Note: the PDK is modified. The flow below ran on ASAP7 with modified .lib files, in which the cells' delays, pin capacitances and power were randomly rescaled. The results are therefore not those of the original ASAP7. The other PDK files (.lef, .gds, wire RC) are unchanged.

===== src/rtl/vr_input_conditioner.sv =====
// VR/hall input conditioner: synchronizer, stable-sample glitch filter,
// adaptive tooth-edge lockout, tooth period measurement and stall detection.
module vr_input_conditioner #(
  parameter int          SYNC_STAGES   = 2,
  parameter int          PERIOD_W      = 32,
  parameter logic [31:0] STALL_TIMEOUT = 32'd10_000_000
) (
  input  logic                clk,
  input  logic                reset_n,
  input  logic                vrin,
  input  logic [7:0]          conf_filter_len,
  input  logic [1:0]          conf_lockout_shift,
  input  logic                conf_edge_pol,
  output logic                vr_clean,
  output logic                tooth_edge,
  output logic [PERIOD_W-1:0] tooth_period,
  output logic                period_valid,
  output logic [15:0]         reject_cnt,
  output logic                stalled,
  output logic [1:0]          state_dbg
);

  typedef enum logic [1:0] {
    ST_STALLED = 2'd0,
    ST_ACQUIRE = 2'd1,
    ST_RUNNING = 2'd2
  } state_t;

  localparam logic [PERIOD_W:0] STALL_LIM = (PERIOD_W+1)'(STALL_TIMEOUT);

  state_t state, state_nxt;

  logic [SYNC_STAGES-1:0] sync_q;
  logic                   s;
  logic [7:0]             fcnt;
  logic [8:0]             fcnt_p1;
  logic [7:0]             filt_len;
  logic                   rej_hold;
  logic                   differ;
  logic                   eval;
  logic                   active_going;

  logic [PERIOD_W-1:0]    pcnt;
  logic [PERIOD_W:0]      pcnt_p1;
  logic [PERIOD_W-1:0]    meas;
  logic [PERIOD_W-1:0]    hist0, hist1;
  logic [PERIOD_W-1:0]    hist_min;
  logic [PERIOD_W:0]      window;
  logic [2:0]             shift_amt;

  logic lockout_en, timeout_en;
  logic cand_edge, lockout_hit, accept, reject, timeout;

  // ---------------- input synchronizer ----------------
  always_ff @(posedge clk or negedge reset_n) begin
    if (!reset_n) sync_q <= '0;
    else          sync_q <= {sync_q[SYNC_STAGES-2:0], vrin};
  end
  assign s = sync_q[SYNC_STAGES-1];

  // ---------------- filter / qualification terms ----------------
  always_comb begin
    filt_len     = (conf_filter_len == 8'd0) ? 8'd1 : conf_filter_len;
    fcnt_p1      = {1'b0, fcnt} + 9'd1;
    differ       = (s != vr_clean);
    // A rejected candidate stays parked until the input goes inactive again.
    eval         = differ && !rej_hold && (fcnt_p1 >= {1'b0, filt_len});
    active_going = (s == conf_edge_pol);

    pcnt_p1      = {1'b0, pcnt} + {{PERIOD_W{1'b0}}, 1'b1};
    meas         = pcnt_p1[PERIOD_W] ? '1 : pcnt_p1[PERIOD_W-1:0];
    hist_min     = (hist0 < hist1) ? hist0 : hist1;
    shift_amt    = {1'b0, conf_lockout_shift} + 3'd1;
    window       = {1'b0, hist_min} >> shift_amt;

    cand_edge    = eval && active_going;
    lockout_hit  = lockout_en && (pcnt_p1 < window);
    accept       = cand_edge && !lockout_hit;
    reject       = cand_edge && lockout_hit;
    timeout      = timeout_en && (pcnt_p1 >= STALL_LIM) && !accept;
  end

  // ---------------- FSM: state register ----------------
  always_ff @(posedge clk or negedge reset_n) begin
    if (!reset_n) state <= ST_STALLED;
    else          state <= state_nxt;
  end

  // ---------------- FSM: next state ----------------
  always_comb begin
    state_nxt = state;
    case (state)
      ST_STALLED: if (accept) state_nxt = ST_ACQUIRE;
      ST_ACQUIRE: begin
        if (accept)       state_nxt = ST_RUNNING;
        else if (timeout) state_nxt = ST_STALLED;
      end
      ST_RUNNING: begin
        if (timeout)      state_nxt = ST_STALLED;
      end
      default:            state_nxt = ST_STALLED;
    endcase
  end

  // ---------------- FSM: outputs ----------------
  always_comb begin
    lockout_en = 1'b0;
    timeout_en = 1'b0;
    stalled    = 1'b0;
    case (state)
      ST_STALLED: stalled    = 1'b1;
      ST_ACQUIRE: timeout_en = 1'b1;
      ST_RUNNING: begin
        lockout_en = 1'b1;
        timeout_en = 1'b1;
      end
      default:    stalled    = 1'b1;
    endcase
    state_dbg = state;
  end

  // ---------------- glitch filter and clean level ----------------
  always_ff @(posedge clk or negedge reset_n) begin
    if (!reset_n) begin
      fcnt       <= 8'd0;
      rej_hold   <= 1'b0;
      vr_clean   <= 1'b0;
      tooth_edge <= 1'b0;
      reject_cnt <= 16'd0;
    end else begin
      if (!differ || rej_hold || eval) fcnt <= 8'd0;
      else                             fcnt <= fcnt_p1[7:0];

      if (!differ)     rej_hold <= 1'b0;
      else if (reject) rej_hold <= 1'b1;

      // Inactive-going changes always pass; active-going ones only if accepted.
      if (eval && (!active_going || accept)) vr_clean <= s;

      tooth_edge <= accept;

      if (reject && (reject_cnt != 16'hFFFF)) reject_cnt <= reject_cnt + 16'd1;
    end
  end

  // ---------------- period measurement ----------------
  always_ff @(posedge clk or negedge reset_n) begin
    if (!reset_n) begin
      pcnt         <= '0;
      hist0        <= '0;
      hist1        <= '0;
      tooth_period <= '0;
      period_valid <= 1'b0;
    end else begin
      if (accept)       pcnt <= '0;
      else if (!(&pcnt)) pcnt <= pcnt_p1[PERIOD_W-1:0];

      if (accept) begin
        case (state)
          ST_ACQUIRE: begin
            tooth_period <= meas;
            hist0        <= meas;
            hist1        <= meas;
            period_valid <= 1'b1;
          end
          ST_RUNNING: begin
            hist1        <= hist0;
            hist0        <= meas;
            tooth_period <= meas;
          end
          default: ;
        endcase
      end else if (timeout) begin
        period_valid <= 1'b0;
      end
    end
  end

endmodule


===== config.mk =====
export PLATFORM = asap7
export DESIGN_NAME = vr_input_conditioner
export DESIGN_NICKNAME = d
export VERILOG_FILES = /design/src/rtl/vr_input_conditioner.sv
export SDC_FILE = /design/constraint.sdc
export NUM_CORES = 1
export LEC_CHECK = 0
export BUFFER_PORTS_ARGS = -buffer_cell BUFx4_ASAP7_75t_R
export CAP_MARGIN = 20
export CORE_MARGIN = 0.75
export CORE_UTILIZATION = 47
export CORNER = TC
export DETAILED_ROUTE_END_ITERATION = 7
export GPL_ROUTABILITY_DRIVEN = 0
export GPL_TIMING_DRIVEN = 1
export PLACE_DENSITY = 0.68
export SLEW_MARGIN = 20
export SYNTH_ARGS = -nofsm -noshare
export SYNTH_HDL_FRONTEND = slang
export SYNTH_SLANG_ARGS = --single-unit
export TC_NLDM_LIB_FILES = /design/modified/asap7sc7p5t_AO_RVT_TT_nldm_211120.lib /design/modified/asap7sc7p5t_INVBUF_RVT_TT_nldm_220122.lib /design/modified/asap7sc7p5t_OA_RVT_TT_nldm_211120.lib /design/modified/asap7sc7p5t_SIMPLE_RVT_TT_nldm_211120.lib /design/modified/asap7sc7p5t_SEQ_RVT_TT_nldm_220123.lib

===== constraint.sdc =====
# times in ps, capacitances in fF
create_clock -name clk -period 920 [get_ports clk]
set_clock_uncertainty 10 [all_clocks]
set_input_delay 184 -clock clk [delete_from_list [all_inputs] [get_ports clk]]
set_output_delay 184 -clock clk [all_outputs]
set_load 2 [all_outputs]

===== asap7_excerpts/config.mk =====
# From asap7/config.mk (excerpt)
# The design's config.mk overrides what is set with ?=.
export DONT_USE_CELLS          = *x1p*_ASAP7* *xp*_ASAP7*
export DONT_USE_CELLS          += SDF* ICG*
export IO_PLACER_H             ?= M4
export IO_PLACER_V             ?= M5
export PLACE_DENSITY ?= 0.60
export MIN_ROUTING_LAYER       ?= M2
export MIN_CLK_ROUTING_LAYER   ?= M4
export MAX_ROUTING_LAYER       ?= M7

===== asap7_excerpts/tech.lef =====
# From asap7/lef/asap7_tech_1x_201209.lef (excerpt)
LAYER M2
  TYPE ROUTING ;
  DIRECTION HORIZONTAL ;
  WIDTH 0.018 ;
  PITCH 0.045 0.036 ;
END M2
LAYER M3
  TYPE ROUTING ;
  DIRECTION VERTICAL ;
  PITCH 0.036 ;
  WIDTH 0.018 ;
END M3
LAYER M4
  TYPE ROUTING ;
  DIRECTION HORIZONTAL ;
  PITCH 0.048 ;
  WIDTH 0.024 ;
END M4
LAYER M5
  TYPE ROUTING ;
  DIRECTION VERTICAL ;
  PITCH 0.048 ;
  WIDTH 0.024 ;
END M5
LAYER M6
  TYPE ROUTING ;
  DIRECTION HORIZONTAL ;
  PITCH 0.064 ;
  WIDTH 0.032 ;
END M6
LAYER M7
  TYPE ROUTING ;
  DIRECTION VERTICAL ;
  PITCH 0.064 ;
  WIDTH 0.032 ;
  TYPE ROUTING ;
  DIRECTION VERTICAL ;
END M7
# From asap7/lef/asap7sc7p5t_28_R_1x_220121a.lef (excerpt)
SITE asap7sc7p5t
  CLASS CORE ;
  SIZE 0.054 BY 0.270 ;
END asap7sc7p5t

===== asap7_excerpts/setRC.tcl =====
# From asap7/setRC.tcl (excerpt)
# kohm/um and fF/um, for estimates until the routed wires are extracted.
set_layer_rc -layer M2 -resistance 4.62311E-02 -capacitance 1.84542E-01
set_layer_rc -layer M3 -resistance 3.63251E-02 -capacitance 1.53955E-01
set_layer_rc -layer M4 -resistance 2.03083E-02 -capacitance 1.89434E-01
set_layer_rc -layer M5 -resistance 1.93005E-02 -capacitance 1.71593E-01
set_layer_rc -layer M6 -resistance 1.18619E-02 -capacitance 1.76146E-01
set_layer_rc -layer M7 -resistance 1.25311E-02 -capacitance 1.47030E-01
set_wire_rc -signal -resistance 3.23151E-02 -capacitance 1.73323E-01
set_wire_rc -clock -resistance 5.13971E-02 -capacitance 1.44549E-01

===== asap7_excerpts/modified/cells.lib =====
/* modified .lib (not the original values) */
/* An excerpt, not the whole library; the values are the modified ones that the flow read. It holds,
   for a selection of cell families, the type with the most total area after synthesis of run 1.
   Some cells of the worst setup path after layout of run 1 are included. Some of that path's arcs
   have their delay table, with only the index points near the path's slews and loads. Of an arc's
   conditions, only those that set its delay on the path are kept. Further tables are examples, with
   their first few index points only. All files have the units and conditions of the first. Other
   cells, attributes and tables are omitted. */
/* /design/modified/asap7sc7p5t_AO_RVT_TT_nldm_211120.lib (modified) */
library (asap7sc7p5t_AO_RVT_TT_nldm_211120) {
  delay_model : table_lookup;
  capacitive_load_unit (1,ff);
  leakage_power_unit : "1pW";
  time_unit : "1ps";
  voltage_unit : "1V";
  nom_voltage : 0.7;
  lu_table_template (delay_template_7x7_x1) {
    variable_1 : input_net_transition;
    variable_2 : total_output_net_capacitance;
  }
  cell (AO21x1_ASAP7_75t_R) {
    area : 0.08748;
    leakage_power () {
      value : 185.639;
    }
    pin (Y) {
      direction : output;
      function : "(A1 * A2) + (B)";
    }
    pin (A1) {
      direction : input;
      capacitance : 0.422579;
      rise_capacitance : 0.422579;
      fall_capacitance : 0.416084;
    }
    pin (A2) {
      direction : input;
      capacitance : 0.433215;
      rise_capacitance : 0.433215;
      fall_capacitance : 0.432904;
    }
    pin (B) {
      direction : input;
      capacitance : 0.43376;
      rise_capacitance : 0.429028;
      fall_capacitance : 0.43376;
    }
  }
  cell (AO31x2_ASAP7_75t_R) {
    area : 0.23328;
    pin (Y) {
      direction : output;
      function : "(A1 * A2 * A3) + (B)";
      timing () {
        related_pin : "B";
        timing_sense : positive_unate;
        timing_type : combinational;
        when : "(A1 * A2 * !A3)";
        cell_fall (delay_template_7x7_x1) {
          index_1 ("5, 10, 20, 40");
          index_2 ("2.88, 5.76, 11.52");
          values ( \
            "13.2162, 16.2846, 21.9151", \
            "14.1069, 17.1732, 22.8059", \
            "15.9856, 19.0499, 24.6892", \
            "19.2341, 22.3245, 28.0052" \
          );
        }
      }
    }
    pin (A1) {
      direction : input;
      capacitance : 0.841746;
      rise_capacitance : 0.832565;
      fall_capacitance : 0.841746;
    }
    pin (A2) {
      direction : input;
      capacitance : 0.783514;
      rise_capacitance : 0.783514;
      fall_capacitance : 0.782032;
    }
    pin (A3) {
      direction : input;
      capacitance : 0.775694;
      rise_capacitance : 0.775694;
      fall_capacitance : 0.773536;
    }
    pin (B) {
      direction : input;
      capacitance : 0.692949;
      rise_capacitance : 0.692949;
      fall_capacitance : 0.692015;
    }
  }
}
/* /design/modified/asap7sc7p5t_INVBUF_RVT_TT_nldm_220122.lib (modified) */
library (asap7sc7p5t_INVBUF_RVT_TT_nldm_211120) {
  lu_table_template (delay_template_7x7_x1) {
    variable_1 : input_net_transition;
    variable_2 : total_output_net_capacitance;
  }
  cell (BUFx2_ASAP7_75t_R) {
    area : 0.0729;
    leakage_power () {
      value : 148.704;
    }
    pin (Y) {
      direction : output;
      function : "A";
    }
    pin (A) {
      direction : input;
      capacitance : 0.464823;
      rise_capacitance : 0.464823;
      fall_capacitance : 0.46478;
    }
  }
  cell (BUFx4_ASAP7_75t_R) {
    area : 0.10206;
    pin (Y) {
      direction : output;
      function : "A";
      timing () {
        related_pin : "A";
        timing_sense : positive_unate;
        timing_type : combinational;
        cell_rise (delay_template_7x7_x1) {
          index_1 ("5, 10");
          index_2 ("23.04, 46.08, 92.16");
          values ( \
            "34.5415, 51.9358, 86.4652", \
            "35.8444, 53.252, 87.7627" \
          );
        }
      }
    }
    pin (A) {
      direction : input;
      capacitance : 0.468713;
      rise_capacitance : 0.468713;
      fall_capacitance : 0.468577;
    }
  }
  cell (INVx1_ASAP7_75t_R) {
    area : 0.04374;
    leakage_power () {
      value : 60.879;
    }
    pin (Y) {
      direction : output;
      function : "!A";
      timing () {
        related_pin : "A";
        timing_sense : negative_unate;
        timing_type : combinational;
        cell_fall (delay_template_7x7_x1) {
          index_1 ("160, 320");
          index_2 ("23.04, 46.08");
          values ( \
            "78.0048, 121.165", \
            "105.808, 155.264" \
          );
        }
      }
    }
    pin (A) {
      direction : input;
      capacitance : 0.588932;
      rise_capacitance : 0.588932;
      fall_capacitance : 0.588665;
    }
  }
}
/* /design/modified/asap7sc7p5t_OA_RVT_TT_nldm_211120.lib (modified) */
library (asap7sc7p5t_OA_RVT_TT_nldm_211120) {
  lu_table_template (delay_template_7x7_x1) {
    variable_1 : input_net_transition;
    variable_2 : total_output_net_capacitance;
  }
  cell (OA21x2_ASAP7_75t_R) {
    area : 0.10206;
    leakage_power () {
      value : 247.173;
    }
    pin (Y) {
      direction : output;
      function : "(A1 * B) + (A2 * B)";
      timing () {
        related_pin : "A1";
        timing_sense : positive_unate;
        timing_type : combinational;
        cell_rise (delay_template_7x7_x1) {
          index_1 ("80, 160");
          index_2 ("1.44, 2.88");
          values ( \
            "31.6644, 34.7401", \
            "40.1052, 43.3399" \
          );
        }
      }
    }
    pin (A1) {
      direction : input;
      capacitance : 0.482575;
      rise_capacitance : 0.476016;
      fall_capacitance : 0.482575;
    }
    pin (A2) {
      direction : input;
      capacitance : 0.508855;
      rise_capacitance : 0.508014;
      fall_capacitance : 0.508855;
    }
    pin (B) {
      direction : input;
      capacitance : 0.498209;
      rise_capacitance : 0.498209;
      fall_capacitance : 0.491647;
    }
  }
}
/* /design/modified/asap7sc7p5t_SIMPLE_RVT_TT_nldm_211120.lib (modified) */
library (asap7sc7p5t_SIMPLE_RVT_TT_nldm_211120) {
  lu_table_template (delay_template_7x7_x1) {
    variable_1 : input_net_transition;
    variable_2 : total_output_net_capacitance;
  }
  power_lut_template (power_template_7x7_x1) {
    variable_1 : input_transition_time;
    variable_2 : total_output_net_capacitance;
  }
  cell (AND2x2_ASAP7_75t_R) {
    area : 0.08748;
    leakage_power () {
      value : 182.739;
    }
    pin (Y) {
      direction : output;
      function : "(A * B)";
      timing () {
        related_pin : "B";
        timing_sense : positive_unate;
        timing_type : combinational;
        cell_fall (delay_template_7x7_x1) {
          index_1 ("40, 80");
          index_2 ("1.44, 2.88");
          values ( \
            "18.8079, 20.7591", \
            "24.3583, 26.437" \
          );
        }
      }
      internal_power () {
        related_pin : "B";
        rise_power (power_template_7x7_x1) {
          index_1 ("5, 10");
          index_2 ("1.44, 2.88, 5.76");
          values ( \
            "0.155836, 0.162891, 0.170115", \
            "0.152826, 0.159804, 0.167194" \
          );
        }
      }
    }
    pin (A) {
      direction : input;
      capacitance : 0.439827;
      rise_capacitance : 0.439827;
      fall_capacitance : 0.427794;
    }
    pin (B) {
      direction : input;
      capacitance : 0.478953;
      rise_capacitance : 0.478683;
      fall_capacitance : 0.478953;
    }
  }
  cell (MAJx2_ASAP7_75t_R) {
    area : 0.13122;
    leakage_power () {
      value : 222.204;
    }
    pin (Y) {
      direction : output;
      function : "(A * B) + (A * C) + (B * C)";
      timing () {
        related_pin : "A";
        timing_sense : positive_unate;
        timing_type : combinational;
        cell_rise (delay_template_7x7_x1) {
          index_1 ("5, 10, 20");
          index_2 ("1.44, 2.88, 5.76");
          values ( \
            "12.8658, 15.1488, 19.0252", \
            "13.7416, 16.0201, 19.8963", \
            "15.6621, 17.9316, 21.8073" \
          );
        }
      }
    }
    pin (A) {
      direction : input;
      capacitance : 0.501999;
      rise_capacitance : 0.501693;
      fall_capacitance : 0.501999;
    }
    pin (B) {
      direction : input;
      capacitance : 0.947276;
      rise_capacitance : 0.939767;
      fall_capacitance : 0.947276;
    }
    pin (C) {
      direction : input;
      capacitance : 0.805568;
      rise_capacitance : 0.805568;
      fall_capacitance : 0.80487;
    }
  }
  cell (NAND2x1_ASAP7_75t_R) {
    area : 0.08748;
    leakage_power () {
      value : 140.503;
    }
    pin (Y) {
      direction : output;
      function : "(!A) + (!B)";
      timing () {
        related_pin : "A";
        timing_sense : negative_unate;
        timing_type : combinational;
        cell_rise (delay_template_7x7_x1) {
          index_1 ("5, 10");
          index_2 ("0.72, 1.44, 2.88");
          values ( \
            "9.02808, 11.6069, 16.6368", \
            "10.5205, 13.184, 18.1971" \
          );
        }
      }
      internal_power () {
        related_pin : "B";
        rise_power (power_template_7x7_x1) {
          index_1 ("5, 10, 20");
          index_2 ("0.72, 1.44");
          values ( \
            "0.168689, 0.175399", \
            "0.162052, 0.16731", \
            "0.155487, 0.159488" \
          );
        }
      }
    }
    pin (A) {
      direction : input;
      capacitance : 0.841656;
      rise_capacitance : 0.841656;
      fall_capacitance : 0.810875;
    }
    pin (B) {
      direction : input;
      capacitance : 0.841781;
      rise_capacitance : 0.840517;
      fall_capacitance : 0.841781;
    }
  }
  cell (NOR2x1_ASAP7_75t_R) {
    area : 0.08748;
    leakage_power () {
      value : 112.426;
    }
    pin (Y) {
      direction : output;
      function : "(!A * !B)";
      timing () {
        related_pin : "A";
        timing_sense : negative_unate;
        timing_type : combinational;
        cell_rise (delay_template_7x7_x1) {
          index_1 ("5, 10");
          index_2 ("0.72, 1.44, 2.88");
          values ( \
            "8.9263, 11.6247, 16.9406", \
            "10.3724, 13.0921, 18.4357" \
          );
        }
      }
    }
    pin (A) {
      direction : input;
      capacitance : 0.931265;
      rise_capacitance : 0.896281;
      fall_capacitance : 0.931265;
    }
    pin (B) {
      direction : input;
      capacitance : 0.945977;
      rise_capacitance : 0.945977;
      fall_capacitance : 0.94368;
    }
  }
  cell (OR3x1_ASAP7_75t_R) {
    area : 0.08748;
    leakage_power () {
      value : 197.573;
    }
    pin (Y) {
      direction : output;
      function : "(A) + (B) + (C)";
      timing () {
        related_pin : "C";
        timing_sense : positive_unate;
        timing_type : combinational;
        cell_fall (delay_template_7x7_x1) {
          index_1 ("5, 10, 20");
          index_2 ("0.72, 1.44, 2.88");
          values ( \
            "20.4112, 23.0211, 27.3584", \
            "21.224, 23.8497, 28.1933", \
            "22.7486, 25.3706, 29.6963" \
          );
        }
      }
    }
    pin (A) {
      direction : input;
      capacitance : 0.414056;
      rise_capacitance : 0.414056;
      fall_capacitance : 0.412588;
    }
    pin (B) {
      direction : input;
      capacitance : 0.387143;
      rise_capacitance : 0.37922;
      fall_capacitance : 0.387143;
    }
    pin (C) {
      direction : input;
      capacitance : 0.387344;
      rise_capacitance : 0.378681;
      fall_capacitance : 0.387344;
    }
  }
  cell (TIEHIx1_ASAP7_75t_R) {
    area : 0.04374;
    leakage_power () {
      value : 1.28894;
    }
    pin (H) {
      direction : output;
      function : "1";
    }
  }
  cell (XNOR2x2_ASAP7_75t_R) {
    area : 0.16038;
    leakage_power () {
      value : 385.555;
    }
    pin (Y) {
      direction : output;
      function : "(A * B) + (!A * !B)";
      timing () {
        related_pin : "A";
        timing_sense : positive_unate;
        timing_type : combinational;
        when : "B";
        cell_rise (delay_template_7x7_x1) {
          index_1 ("5, 10");
          index_2 ("1.44, 2.88");
          values ( \
            "14.5237, 16.9748", \
            "15.2894, 17.7402" \
          );
        }
      }
    }
    pin (A) {
      direction : input;
      capacitance : 0.962928;
      rise_capacitance : 0.958709;
      fall_capacitance : 0.962928;
    }
    pin (B) {
      direction : input;
      capacitance : 0.930945;
      rise_capacitance : 0.930945;
      fall_capacitance : 0.827412;
    }
  }
}
/* /design/modified/asap7sc7p5t_SEQ_RVT_TT_nldm_220123.lib (modified) */
library (asap7sc7p5t_SEQ_RVT_TT_nldm_220123) {
  lu_table_template (delay_template_7x7) {
    variable_1 : input_net_transition;
    variable_2 : total_output_net_capacitance;
  }
  power_lut_template (passive_power_template_7x1) {
    variable_1 : input_transition_time;
  }
  cell (DFFASRHQNx1_ASAP7_75t_R) {
    area : 0.37908;
    leakage_power () {
      value : 675.219;
    }
    pin (QN) {
      direction : output;
      function : "IQN";
      timing () {
        related_pin : "CLK";
        timing_sense : non_unate;
        timing_type : rising_edge;
        cell_rise (delay_template_7x7) {
          index_1 ("5, 10, 20");
          index_2 ("0.72, 1.44");
          values ( \
            "32.3102, 35.5777", \
            "33.3967, 36.6632", \
            "35.5106, 38.788" \
          );
        }
      }
    }
    pin (CLK) {
      direction : input;
      capacitance : 0.476786;
      rise_capacitance : 0.476786;
      fall_capacitance : 0.474929;
      internal_power () {
        when : "(!D * !RESETN * !SETN * !QN)";
        rise_power (passive_power_template_7x1) {
          index_1 ("5, 10, 20");
          values ( \
            "0.315077, 0.311647, 0.305889" \
          );
        }
      }
    }
    pin (D) {
      direction : input;
      capacitance : 0.578529;
      rise_capacitance : 0.578529;
      fall_capacitance : 0.575518;
    }
    pin (RESETN) {
      direction : input;
      capacitance : 0.761984;
      rise_capacitance : 0.761984;
      fall_capacitance : 0.759444;
    }
    pin (SETN) {
      direction : input;
      capacitance : 1.11183;
      rise_capacitance : 1.10956;
      fall_capacitance : 1.11183;
    }
    ff (IQN,IQNN) {
      clear : "!SETN";
      clocked_on : "CLK";
      next_state : "!D";
      preset : "!RESETN";
    }
  }
}

The following results are with the modified .lib, not the original.
# Cells and area after synthesis of run 1, for the excerpt's cell types
[synth_cells_by_type]
columns = ["cell", "n", "area_um2"]
rows = [
  ["DFFASRHQNx1", 128, 48.522],
  ["AND2x2", 126, 11.022],
  ["NAND2x1", 105, 9.185],
  ["XNOR2x2", 54, 8.661],
  ["BUFx2", 108, 7.873],
  ["OA21x2", 76, 7.757],
  ["AO21x1", 83, 7.261],
  ["OR3x1", 78, 6.823],
  ["NOR2x1", 57, 4.986],
  ["INVx1", 108, 4.724],
  ["MAJx2", 10, 1.312],
  ["AO31x2", 3, 0.700],
  ["TIEHIx1", 1, 0.044],
  ["other types (26)", 404, 49.805],
  ["all cells", 1341, 168.676],
]

# Slew, load and delay along the final worst setup path of run 1
# With extracted wires. A load is pins plus wire; the timer also models wire resistance, so a delay can differ from the table's value at that load.
[layout_launch]
kind = "in2reg"
input_arrival_ps = 184.0
[layout_path_arcs]
columns = ["cell", "arc", "edge_in_out", "input_wire_delay_ps", "input_transition_ps", "load_fF", "cell_delay_ps", "t_out_ps"]
rows = [
  ["BUFx4", "A -> Y", "rise -> rise", 0.0, 0.1, 59.93, 45.3, 229.4],
  ["INVx1", "A -> Y", "rise -> fall", 39.1, 163.1, 26.11, 80.7, 349.1],
  ["BUFx3", "A -> Y", "fall -> fall", 1.5, 123.2, 18.65, 45.8, 396.4],
  ["AND2x2", "B -> Y", "fall -> fall", 3.3, 42.1, 0.53, 17.9, 417.5],
  ["OA211x2", "A2 -> Y", "fall -> fall", 0.0, 4.9, 2.52, 27.9, 445.4],
  ["OA21x2", "A2 -> Y", "fall -> fall", 0.2, 16.7, 2.15, 23.3, 468.9],
  ["OA21x2", "A2 -> Y", "fall -> fall", 0.3, 12.0, 1.05, 20.1, 489.3],
  ["OR4x1", "C -> Y", "fall -> fall", 0.1, 8.0, 1.63, 30.3, 519.7],
  ["OR4x1", "B -> Y", "fall -> fall", 0.1, 15.2, 0.85, 27.1, 546.9],
  ["OR3x1", "C -> Y", "fall -> fall", 0.1, 10.8, 1.11, 22.7, 569.7],
  ["AO31x2", "B -> Y", "fall -> fall", 0.1, 10.7, 5.03, 15.7, 585.5],
  ["AOI21x1", "A2 -> Y", "fall -> rise", 1.5, 14.4, 1.10, 8.3, 595.2],
  ["BUFx3", "A -> Y", "rise -> rise", 0.1, 12.1, 48.29, 55.6, 650.9],
  ["OA21x2", "A1 -> Y", "rise -> rise", 3.5, 120.7, 0.47, 33.8, 688.2],
  ["AO21x1", "B -> Y", "rise -> rise", 0.0, 9.3, 0.72, 8.8, 697.1],
]
[layout_capture]
arrival_ps = 697.1
required_ps = 953.3
path_slack_ps = 256.2

The following results are with the modified .lib, not the original.
==> results of run 1 <==
[worst reg2reg max path: stages, from the launching register on]
cell and delay (ps):
DFFASRHQNx1 51, XNOR2x2 23, AND4x1 26, AND3x1 25
OA21x2 22, AOI211x1 71, BUFx3 59, OA211x2 66
OA21x2 24, OA21x2 20, OR4x1 30, OR4x1 27
OR3x1 23, AO31x2 16, AOI21x1 10, BUFx3 56
OA21x2 37, AO21x1 9
[cell usage after synthesis (2+ instances only)]
cell type    number  share of area, %
INVx1           108               2.8
OA211x2          36               2.5
OR2x2            22               1.1
OR3x1            78               4.0
NAND3x1           4              0.38
OAI21x1          18               1.2
XOR2x2           27               2.6
DFFASRHQNx1     128                29
OR5x1             7              0.48
OA21x2           76               4.6
OA22x2            3              0.26
XNOR2x2          54               5.1
AO32x1            5              0.35
AOI221x1          4              0.48
MAJx2            10              0.78
OA31x2            4              0.52
AOI211x1         21               2.2
AOI21x1          53               3.7
AND3x1           72               3.7
OA222x2           2              0.21
BUFx3            11              0.57
NOR2x1           57               3.0
AND4x1           19               1.1
AND2x2          126               6.5
OR4x1            21               1.3
AO221x1          14               1.2
AO22x1           13               1.0
NAND2x1         105               5.4
NOR3x1           10              0.95
AO31x2            3              0.41
AO211x2           8               1.1
AO21x1           83               4.3
AOI22x1          24               2.1
BUFx2           108               4.7
BUFx4f            2              0.14
OAI22x1           2              0.17
[state kept, by name, indices dropped and copies added, names as in the netlist]
| name | flops |
|---|---|
| fcnt | 8 |
| hist0 | 32 |
| hist1 | 32 |
| pcnt | 32 |
| period_valid | 1 |
| rej_hold | 1 |
| reject_cnt | 16 |
| state_dbg | 2 |
| sync_q | 2 |
| tooth_edge | 1 |
| vr_clean | 1 |
[area by class of cell]
type                            count  area (sq um)
Clock buffer                       26          5.63
Clock inverter                      6         0.598
Fill cell                        1878           169
Inverter                          108          4.72
Multi-Input combinational cell    983           106
Sequential cell                   128          48.5
Tap cell                          138          4.02
Tie cell                          128          5.60
Timing Repair Buffer               75          7.60
[layer usage]
layer | track usage [%] | share of wire, % | wire [um]
M2 | 27.4 | 40 | 1520
M3 | 22.4 | 50 | 1890
M4 | 2.42 | 9.0 | 344
M5 | 1.89 | 1.5 | 56
M6 | 0.199 | 0 | 0
M7 | 0.109 | 0.079 | 3
[metrics by stage]
stage                     cell area [sq um]  util, %  hold slack (ps)
final                                   183     52.0             13.4
after global routing                    183     52.0             15.4
after CTS                               183     52.0             15.6
after detailed placement                177     50.2             18.2
after global placement                  177     50.2             18.2
after floorplan                         174        -             17.8
[worst max path at each step]
stage	startpoint	endpoint	slack, ps	cells past startpoint
floorplan	conf_lockout_shift[1]	hist0[25]	423	15
CTS	conf_lockout_shift[1]	period_valid	285	15
detailed placement	conf_lockout_shift[1]	period_valid	229	15
global placement	conf_lockout_shift[1]	period_valid	237	15
global route	conf_lockout_shift[1]	period_valid	250	15
finish	conf_lockout_shift[1]	period_valid	256	15
[cell families (layout without fill, tap and decap cells)]
group                    count (synthesis)  count (layout)
adder cells (fa/ha/maj)                 10              10
AO/OA/AOI/OAI                          370             370
flip-flops                             128             128
buffers and inverters                  229             215
AND/OR/NAND/NOR                        522             522
other                                    1             128
XOR/XNOR                                81              81
[power by group through the flow]
| stage | Clock (mW) | Combinational (mW) | Sequential, mW |
|---|---|---|---|
| after floorplan | 0 | 0.207 | 0.207 |
| after global placement | 0 | 0.223 | 0.213 |
| after detailed placement | 0 | 0.224 | 0.213 |
| after CTS | 0.234 | 0.225 | 0.210 |
| after global routing | 0.240 | 0.237 | 0.212 |
| final | 0.233 | 0.226 | 0.210 |
==> results_dict.tcl, run 1 <==
set metrics [dict create \
    ys_warn_count 1 \
    worstPathArrival_ps 697 \
    power_mw 0.670 \
    clkLatencyLatePin_ps 61 \
    port_buffers 67 \
    initial_core_util_pct 47.9 \
    hold_path_depth 1 \
    grt_pass1_vias 11500 \
    die_w_um 20.4 \
    worstMarginPinSlew_ps 221 \
    slew-limit-headroom_pct 31.0 \
    htreeDepth 4 \
    layout.cells.non_filler 1592 \
    drc 0 \
    power.share.clock_pct 34.8 \
    slew_viol_final 0 \
    final_cell_mix "DFFASRHQNx1 (128), TIEHIx1 (128), AND2x2 (126), INVx1 (108), NAND2x1 (105)" \
    synthToLayoutAreaGrowth_pct 8.50 \
    synthAdderAreaFrac_pct 0.778 \
    cts_root_buf "BUFx4" \
    min_path_type "reg2reg" \
    p_per_area_mw_per_mm2 3660 \
    clock_path_buffers 2 \
    finalSetupTns_ps 0 \
    wl_per_cell_um 2.39 \
    first_iter_violations 325 \
    p_comb_share_pct 33.8 \
    cts_setup_buffers 0 \
    drt_wl_total_mm 3.81 \
    cts_tree "done" \
    syn_area_sq_um 169 \
    cap_violations 0 \
    path_cells "BUFx4 > INVx1 > BUFx3 > AND2x2 > OA211x2 > OA21x2 > OA21x2 > OR4x1 > OR4x1 > OR3x1 > AO31x2 > AOI21x1 > BUFx3 > OA21x2 > AO21x1" \
    setup_viol 0 \
    synthXorXnorAreaFrac_pct 7.70 \
    vias 12800 \
    r2r-start "hist0[31]" \
    layout-drive-gt1-share_pct 32.9 \
    synth_comb_area_leader "simple AND/OR/NAND/NOR gates" \
    layout.nets 1455 \
    dpl_worst_slack_ps 229 \
    r2r_setup_slack_ps 302 \
    grt_first_pass_wirelength_mm 5.96 \
    worst_slack_ps 256 \
    min_to "sync_q[1]" \
    cpPeakStageDelay_ps 81 \
    dp.cells 1560 \
    period_needed_ps 664 \
    fin_crit_sh_pct 72.2 \
    worstSetupPathType "in2reg" \
    cpMaxStageDelayCell "INVx1" \
    ff2ff_path_depth 17 \
    critPathTopFamily "buffers and inverters" \
    hold_viol 0 \
    path_common_cell "OA21x2" \
    yosys_most_used_dff "DFFASRHQNx1" \
    grt_max_degree 87 \
    avgSynthCellArea_sq_um 0.126 \
    synth_cell_types 39 \
    die_area_sq_um 418 \
    min-delay-start "sync_q[0]" \
    postSynth.asyncResetShare_pct 100 \
    rr_endpoint "period_valid" \
    yosys_register_bits 128 \
    diodes 0 \
    grtUsageTotal_pct 11.2 \
    ctsResizeCount 0 \
    drt_first_pass_iters 6 \
    synthSimpleGateAreaFrac_pct 28.2 \
    post_drt_via_cell_ratio 8.01 \
    p_sw_share_pct 29.8 \
    coreArea_sq_um 352 \
    critPathLaunchType "input pin" \
    io_pins 68 \
    path_buf_inv 4 \
    clock_sinks 128 \
    cts_buffers 17 \
    drtAntennaViolNets 0 \
    cp.required_ps 953 \
    clk_pin_slew_ps 13 \
    outcome "finished clean" \
    ys_seq_area_share_pct 28.8 \
    hold_buffers 0 \
    p_leak_nw 243 \
    endpoint_kind "flop" \
    p_sw_mw 0.200 \
    die_y_um 20.4 \
    rsz0062_at_grt "false" \
    detailed_place_hpwl_mm 2.60 \
    pwr-share-seq_pct 31.4 \
    grt-ovfl-total 0 \
    crit_fanout 75 \
    intPower_mw 0.470 \
    vdd_drop_max_uv 1580 \
    synthCells 1341 \
    timing.fmax_ghz 1.51 \
    synth_compound_area_share_pct 26.4 \
    rows 69 \
]
Note: power is estimated with default switching activity, not from simulation.
==> run 2, diff against run 1 <==
- PLACE_DENSITY: 0.68 -> 0.7
- clock period: 920 -> 590 ps (I/O delays scaled with it)
The following results are with the modified .lib, not the original.
==> run 2 against run 1 <==
  * Worst hold slack gained 4.6 ps
  * Register-to-register slack lost 260 ps
  * Wire length grew 0.63%
  * Combinational power grew 60%
  * Cell area grew 0.99%
  * Critical path depth grew 1
  * Sequential power grew 56%
  * Largest cell class unchanged
  * Largest power group is now combinational logic
==> results_dict.tcl, run 2 (synthesis gave the netlist of run 1 again) <==
set metrics [dict create \
    grt_pass1_vias 11400 \
    p_leak_nw 247 \
    die_area_sq_um 418 \
    vias 12800 \
    slew-limit-headroom_pct 57.9 \
    cpPeakStageDelay_ps 52 \
    cts_tree "done" \
    cts_buffers 17 \
    crit_fanout 52 \
    die_w_um 20.4 \
    setup_viol 0 \
    ctsResizeCount 0 \
    clkLatencyLatePin_ps 60 \
    coreArea_sq_um 352 \
    worstPathArrival_ps 586 \
    r2r_setup_slack_ps 39 \
    port_buffers 67 \
    finalSetupTns_ps 0 \
    ff2ff_path_depth 16 \
    clk_pin_slew_ps 11 \
    grt_max_degree 92 \
    slew_viol_final 0 \
    wl_per_cell_um 2.39 \
    synthToLayoutAreaGrowth_pct 9.57 \
    setup.worst_path.start "pcnt[0]" \
    rows 69 \
    htreeDepth 4 \
    drt_first_pass_iters 4 \
    cpMaxStageDelayCell "DFFASRHQNx1" \
    rr_endpoint "hist1[26]" \
    period_needed_ps 551 \
    endpoint_kind "flop" \
    grt_use_m4_pct 2.39 \
    path_cells "OR5x1 > OR5x1 > OR3x1 > OR4x1 > OR3x1 > OR3x1 > XOR2x2 > NOR3x1 > OR4x1 > OR4x1 > NOR2x1 > AOI221x1 > AO21x1 > BUFx6f > NAND2x1 > OA21x2" \
    outcome "finished clean" \
    rsz0062_at_grt "false" \
    vdd_drop_max_uv 3050 \
    detailed_place_hpwl_mm 2.75 \
    grt-ovfl-total 0 \
    cp-endpoint "hist1[26]" \
    final_cell_mix "DFFASRHQNx1 (128), TIEHIx1 (128), AND2x2 (126), INVx1 (108), NAND2x1 (105)" \
    p_per_area_mw_per_mm2 5610 \
    worstSetupPathType "reg2reg" \
    critPathLaunchType "flop" \
    reg.largest.list "hist0 x32, hist1 x32, pcnt x32" \
    worstMarginPinSlew_ps 135 \
    drtAntennaViolNets 0 \
    cts_root_buf "BUFx4" \
    io_pins 68 \
    diodes 0 \
    cts_setup_buffers 0 \
    clock_path_buffers 2 \
    fin_crit_sh_pct 93.3 \
    min_path_type "reg2reg" \
    initial_core_util_pct 47.9 \
    use_m3_pct 23.4 \
    drc 0 \
    die_y_um 20.4 \
    layout-drive-gt1-share_pct 33.6 \
    groute.layer.m2.usage_pct 26.7 \
    timing.fmax_ghz 1.82 \
    cp.required_ps 625 \
    grt.busiest_layer "M2" \
    hold_buffers 0 \
    holdWs_ps 18.0 \
    layout.nets 1469 \
    drt_wl_total_mm 3.84 \
    post_drt_via_cell_ratio 7.98 \
    r2r-start "pcnt[0]" \
    grtUsageTotal_pct 11.2 \
    grt_first_pass_wirelength_mm 5.97 \
    clock_sinks 128 \
    first_iter_violations 283 \
    cap_violations 0 \
    hold_viol 0 \
]
run 2: worst min path at each step:
| stage | to | cells after the start | from | slack [ps] |
|---|---|---|---|---|
| 3_3_place_gp | sync_q[1] | 1 | sync_q[0] | 19 |
| 2_1_floorplan | sync_q[1] | 1 | sync_q[0] | 18 |
| 6_report | sync_q[1] | 1 | sync_q[0] | 18 |
| 4_1_cts | sync_q[1] | 1 | sync_q[0] | 18 |
| 5_1_grt | sync_q[1] | 1 | sync_q[0] | 18 |
| 3_5_place_dp | sync_q[1] | 1 | sync_q[0] | 18 |
run 2: cell type report:
type | instances | area (sq um)
Inverter | 108 | 4.72
Fill cell | 1838 | 167
Clock inverter | 7 | 0.685
Sequential cell | 128 | 48.5
Tap cell | 138 | 4.02
Timing Repair Buffer | 89 | 9.64
Tie cell | 128 | 5.60
Multi-Input combinational cell | 983 | 106
Clock buffer | 25 | 5.31
run 2: where the power goes:
group	leakage, nW	switching [mW]	internal, mW
logic	182	0.168	0.193
clock network	9.70	0.115	0.233
registers	55.5	0.0320	0.295
run 2: critical path, delay by kind of cell (launching register included):
family	cells	cell delay, ps
xor gates and xnor gates	1	28
and+or+nand+nor	11	337
buffers and inverters	1	18
AOI/OAI and AO/OA	3	59
DFF	1	52
run 2: per-stage QoR:
step / cell area (sq um) / instances / worst slack [ps] / power (mW) / utilization (%)
5_1_grt: 185 / 1606 / 31.4 / 1.07 / 52.5
3_5_place_dp: 179 / 1573 / 66.2 / 0.688 / 50.7
4_1_cts: 184 / 1605 / 61.6 / 1.03 / 52.4
3_3_place_gp: 179 / 1573 / 72.0 / 0.686 / 50.7
2_1_floorplan: 174 / 1468 / 101 / 0.645 / -
6_report: 185 / 1606 / 39.3 / 1.04 / 52.5
run 2: layer usage:
metal	part of all wire (%)	routed length (um)
M2	37	1440
M3	51	1960
M4	10	389
M5	1.4	54
M6	0	0
M7	0	0
==> run 3, diff against run 2 <==
- REMOVE_ABC_BUFFERS: unset -> 1
The following results are with the modified .lib, not the original.
==> run 3 against run 2 <==
  * Clock-buffer cell count down 6
  * Combinational power is essentially flat
  * Sequential share of layout area about the same
  * Cell area hardly changed
  * Highest routed layer unchanged
  * Clock power shrank 11%
  * Register-to-register slack worse by 2 ps
  * Utilization is essentially flat
  * Total power shrank 3.8%
  * Largest power group unchanged
==> results_dict.tcl, run 3 (synthesis gave the netlist of run 1 again) <==
set metrics [dict create \
    outcome "finished clean" \
    clkLatencyLatePin_ps 61 \
    slew_viol_final 0 \
    cts_root_buf "BUFx4" \
    hold_buffers 0 \
    ff_latch_area_sq_um 48.5 \
    crit_fanout 54 \
    finalSetupTns_ps 0 \
    htreeDepth 4 \
    critPathLaunchType "flop" \
    min_path_type "reg2reg" \
    final_area_sq_um 185 \
    grt-ovfl-total 0 \
    reg.largest.list "hist0 x32, hist1 x32, pcnt x32" \
    m2_length_mm 1.46 \
    cp.required_ps 626 \
    path_cells "OR5x1 > OR5x1 > OR3x1 > OR4x1 > OR3x1 > OR3x1 > XOR2x2 > NOR3x1 > OR4x1 > OR4x1 > NOR2x1 > AOI221x1 > AO21x1 > BUFx6f > NAND2x1 > OA21x2" \
    slew-limit-headroom_pct 61.6 \
    path_buf_inv 1 \
    cpMaxStageDelayCell "DFFASRHQNx1" \
    drtAntennaViolNets 0 \
    timing.fmax_ghz 1.81 \
    cts_setup_buffers 0 \
    post_drt_via_cell_ratio 7.90 \
    clock_path_buffers 2 \
    grt_pass1_vias 11300 \
    ctsResizeCount 0 \
    clock_sinks 128 \
    worstPathArrival_ps 589 \
    worstSetupPathType "reg2reg" \
    multi_input_area_sq_um 106 \
    route.m4.wl_um 377 \
    die_area_sq_um 418 \
    p_sw_share_pct 32.9 \
    synthToLayoutAreaGrowth_pct 9.60 \
    wl_per_cell_um 2.38 \
    intPower_mw 0.669 \
    first_iter_violations 284 \
    drt_first_pass_iters 4 \
    final_cell_mix "DFFASRHQNx1 (128), TIEHIx1 (128), AND2x2 (126), INVx1 (108), NAND2x1 (105)" \
    coreArea_sq_um 352 \
    cts_buffers 17 \
    placedInstanceArea_sq_um 178 \
    setup_viol 0 \
    layout.nets 1467 \
    grt_first_pass_wirelength_mm 5.94 \
    p_leak_nw 244 \
    hold_viol 0 \
    die_y_um 20.4 \
    fin_crit_sh_pct 93.7 \
    rows 69 \
    pwr-share-seq_pct 32.7 \
    cap_violations 0 \
    die_w_um 20.4 \
    clk_pin_slew_ps 14 \
    grtUsageTotal_pct 11.2 \
    p_sw_mw 0.329 \
    diodes 0 \
    io_pins 68 \
    port_buffers 67 \
    p_per_area_mw_per_mm2 5400 \
    drc 0 \
    fillers 1845 \
    wl_m3_mm 1.92 \
    cts_tree "done" \
    vias 12700 \
    endpoint_kind "flop" \
    vdd_drop_max_uv 2150 \
    power.share.clock_pct 31.0 \
    drt_wl_total_mm 3.83 \
    rsz0062_at_grt "false" \
    layout-drive-gt1-share_pct 33.5 \
    grt_max_degree 102 \
    cpPeakStageDelay_ps 51 \
    critPathTopFamily "simple AND/OR/NAND/NOR gates" \
    detailed_place_hpwl_mm 2.75 \
    p_comb_share_pct 36.3 \
    period_needed_ps 553 \
    initial_core_util_pct 47.9 \
    worstMarginPinSlew_ps 123 \
]
run 3: cell types whose count changed in the layout (fill, tap and decap cells not counted):
cell          before  now
INVx3              1    0
BUFx4f             2    1
INVx4              2    3
CKINVDCx6p67       0    2
BUFx4             69   68
BUFx3             10   12
CKINVDCx5p33       0    3
BUFx6f            11    6
INVx6              2    3
BUFx16f            6    3
run 3: worst paths after layout:
| check | startpoint | endpoint | slack [ps] | cells past startpoint |
|---|---|---|---|---|
| setup reg to reg | pcnt[0] | hist1[12] | 37 | 16 |
| hold / removal | sync_q[0] | sync_q[1] | 17 | 1 |
| setup / recovery | pcnt[0] | hist1[12] | 37 | 16 |
| hold reg to reg | sync_q[0] | sync_q[1] | 17 | 1 |
| min in group asynchronous | reset_n | reject_cnt[7] | 57 | 1 |
| max in group asynchronous | reset_n | hist1[16] | 408 | 3 |
run 3: area by class of cell:
type                            count  share of cell area, %
Inverter                          108                   2.56
Tie cell                          128                   3.03
Sequential cell                   128                   26.2
Clock buffer                       19                   2.06
Timing Repair Buffer               87                   5.09
Tap cell                          138                   2.18
Clock inverter                     13                   1.34
Multi-Input combinational cell    983                   57.5
run 3: worst reg2reg max path: cells and delay by family, from the launching register on:
kind | cells | stage delay [ps]
and+or+nand+nor | 11 | 372
xor gates and xnor gates | 1 | 27
DFF | 1 | 51
AOI/OAI and AO/OA | 3 | 59
buffers and inverters | 1 | 18
run 3: metrics by stage:
step	utilization, %	hold WS, ps	power, mW	cells	setup WS [ps]
finish	52.5	17.1	0.998	1604	37.3
global route	52.5	17.7	1.03	1604	31.2
CTS	52.3	16.7	0.996	1602	57.9
detailed placement	50.5	19.5	0.689	1570	64.5
global placement	50.5	19.1	0.685	1570	69.9
floorplan	-	17.8	0.631	1347	-84.5
run 3: per-layer routing:
| metal | part of all wire [%] | global-route usage [%] | vias to the layer above |
|---|---|---|---|
| M7 | 0 | 0 | - |
| M1 | - | - | 4717 |
| M3 | 50 | 22.8 | 769 |
| M5 | 1.9 | 2.15 | 0 |
| M6 | 0 | 0 | 0 |
| M2 | 38 | 27.1 | 7115 |
| M4 | 9.9 | 2.21 | 76 |
run 3: power groups by stage:
stage | registers [mW] | logic, mW | clock network (mW)
6_report | 0.327 | 0.362 | 0.309
5_1_grt | 0.329 | 0.378 | 0.320
4_1_cts | 0.327 | 0.358 | 0.312
3_5_place_dp | 0.332 | 0.357 | 0
3_3_place_gp | 0.331 | 0.354 | 0
2_1_floorplan | 0.327 | 0.304 | 0
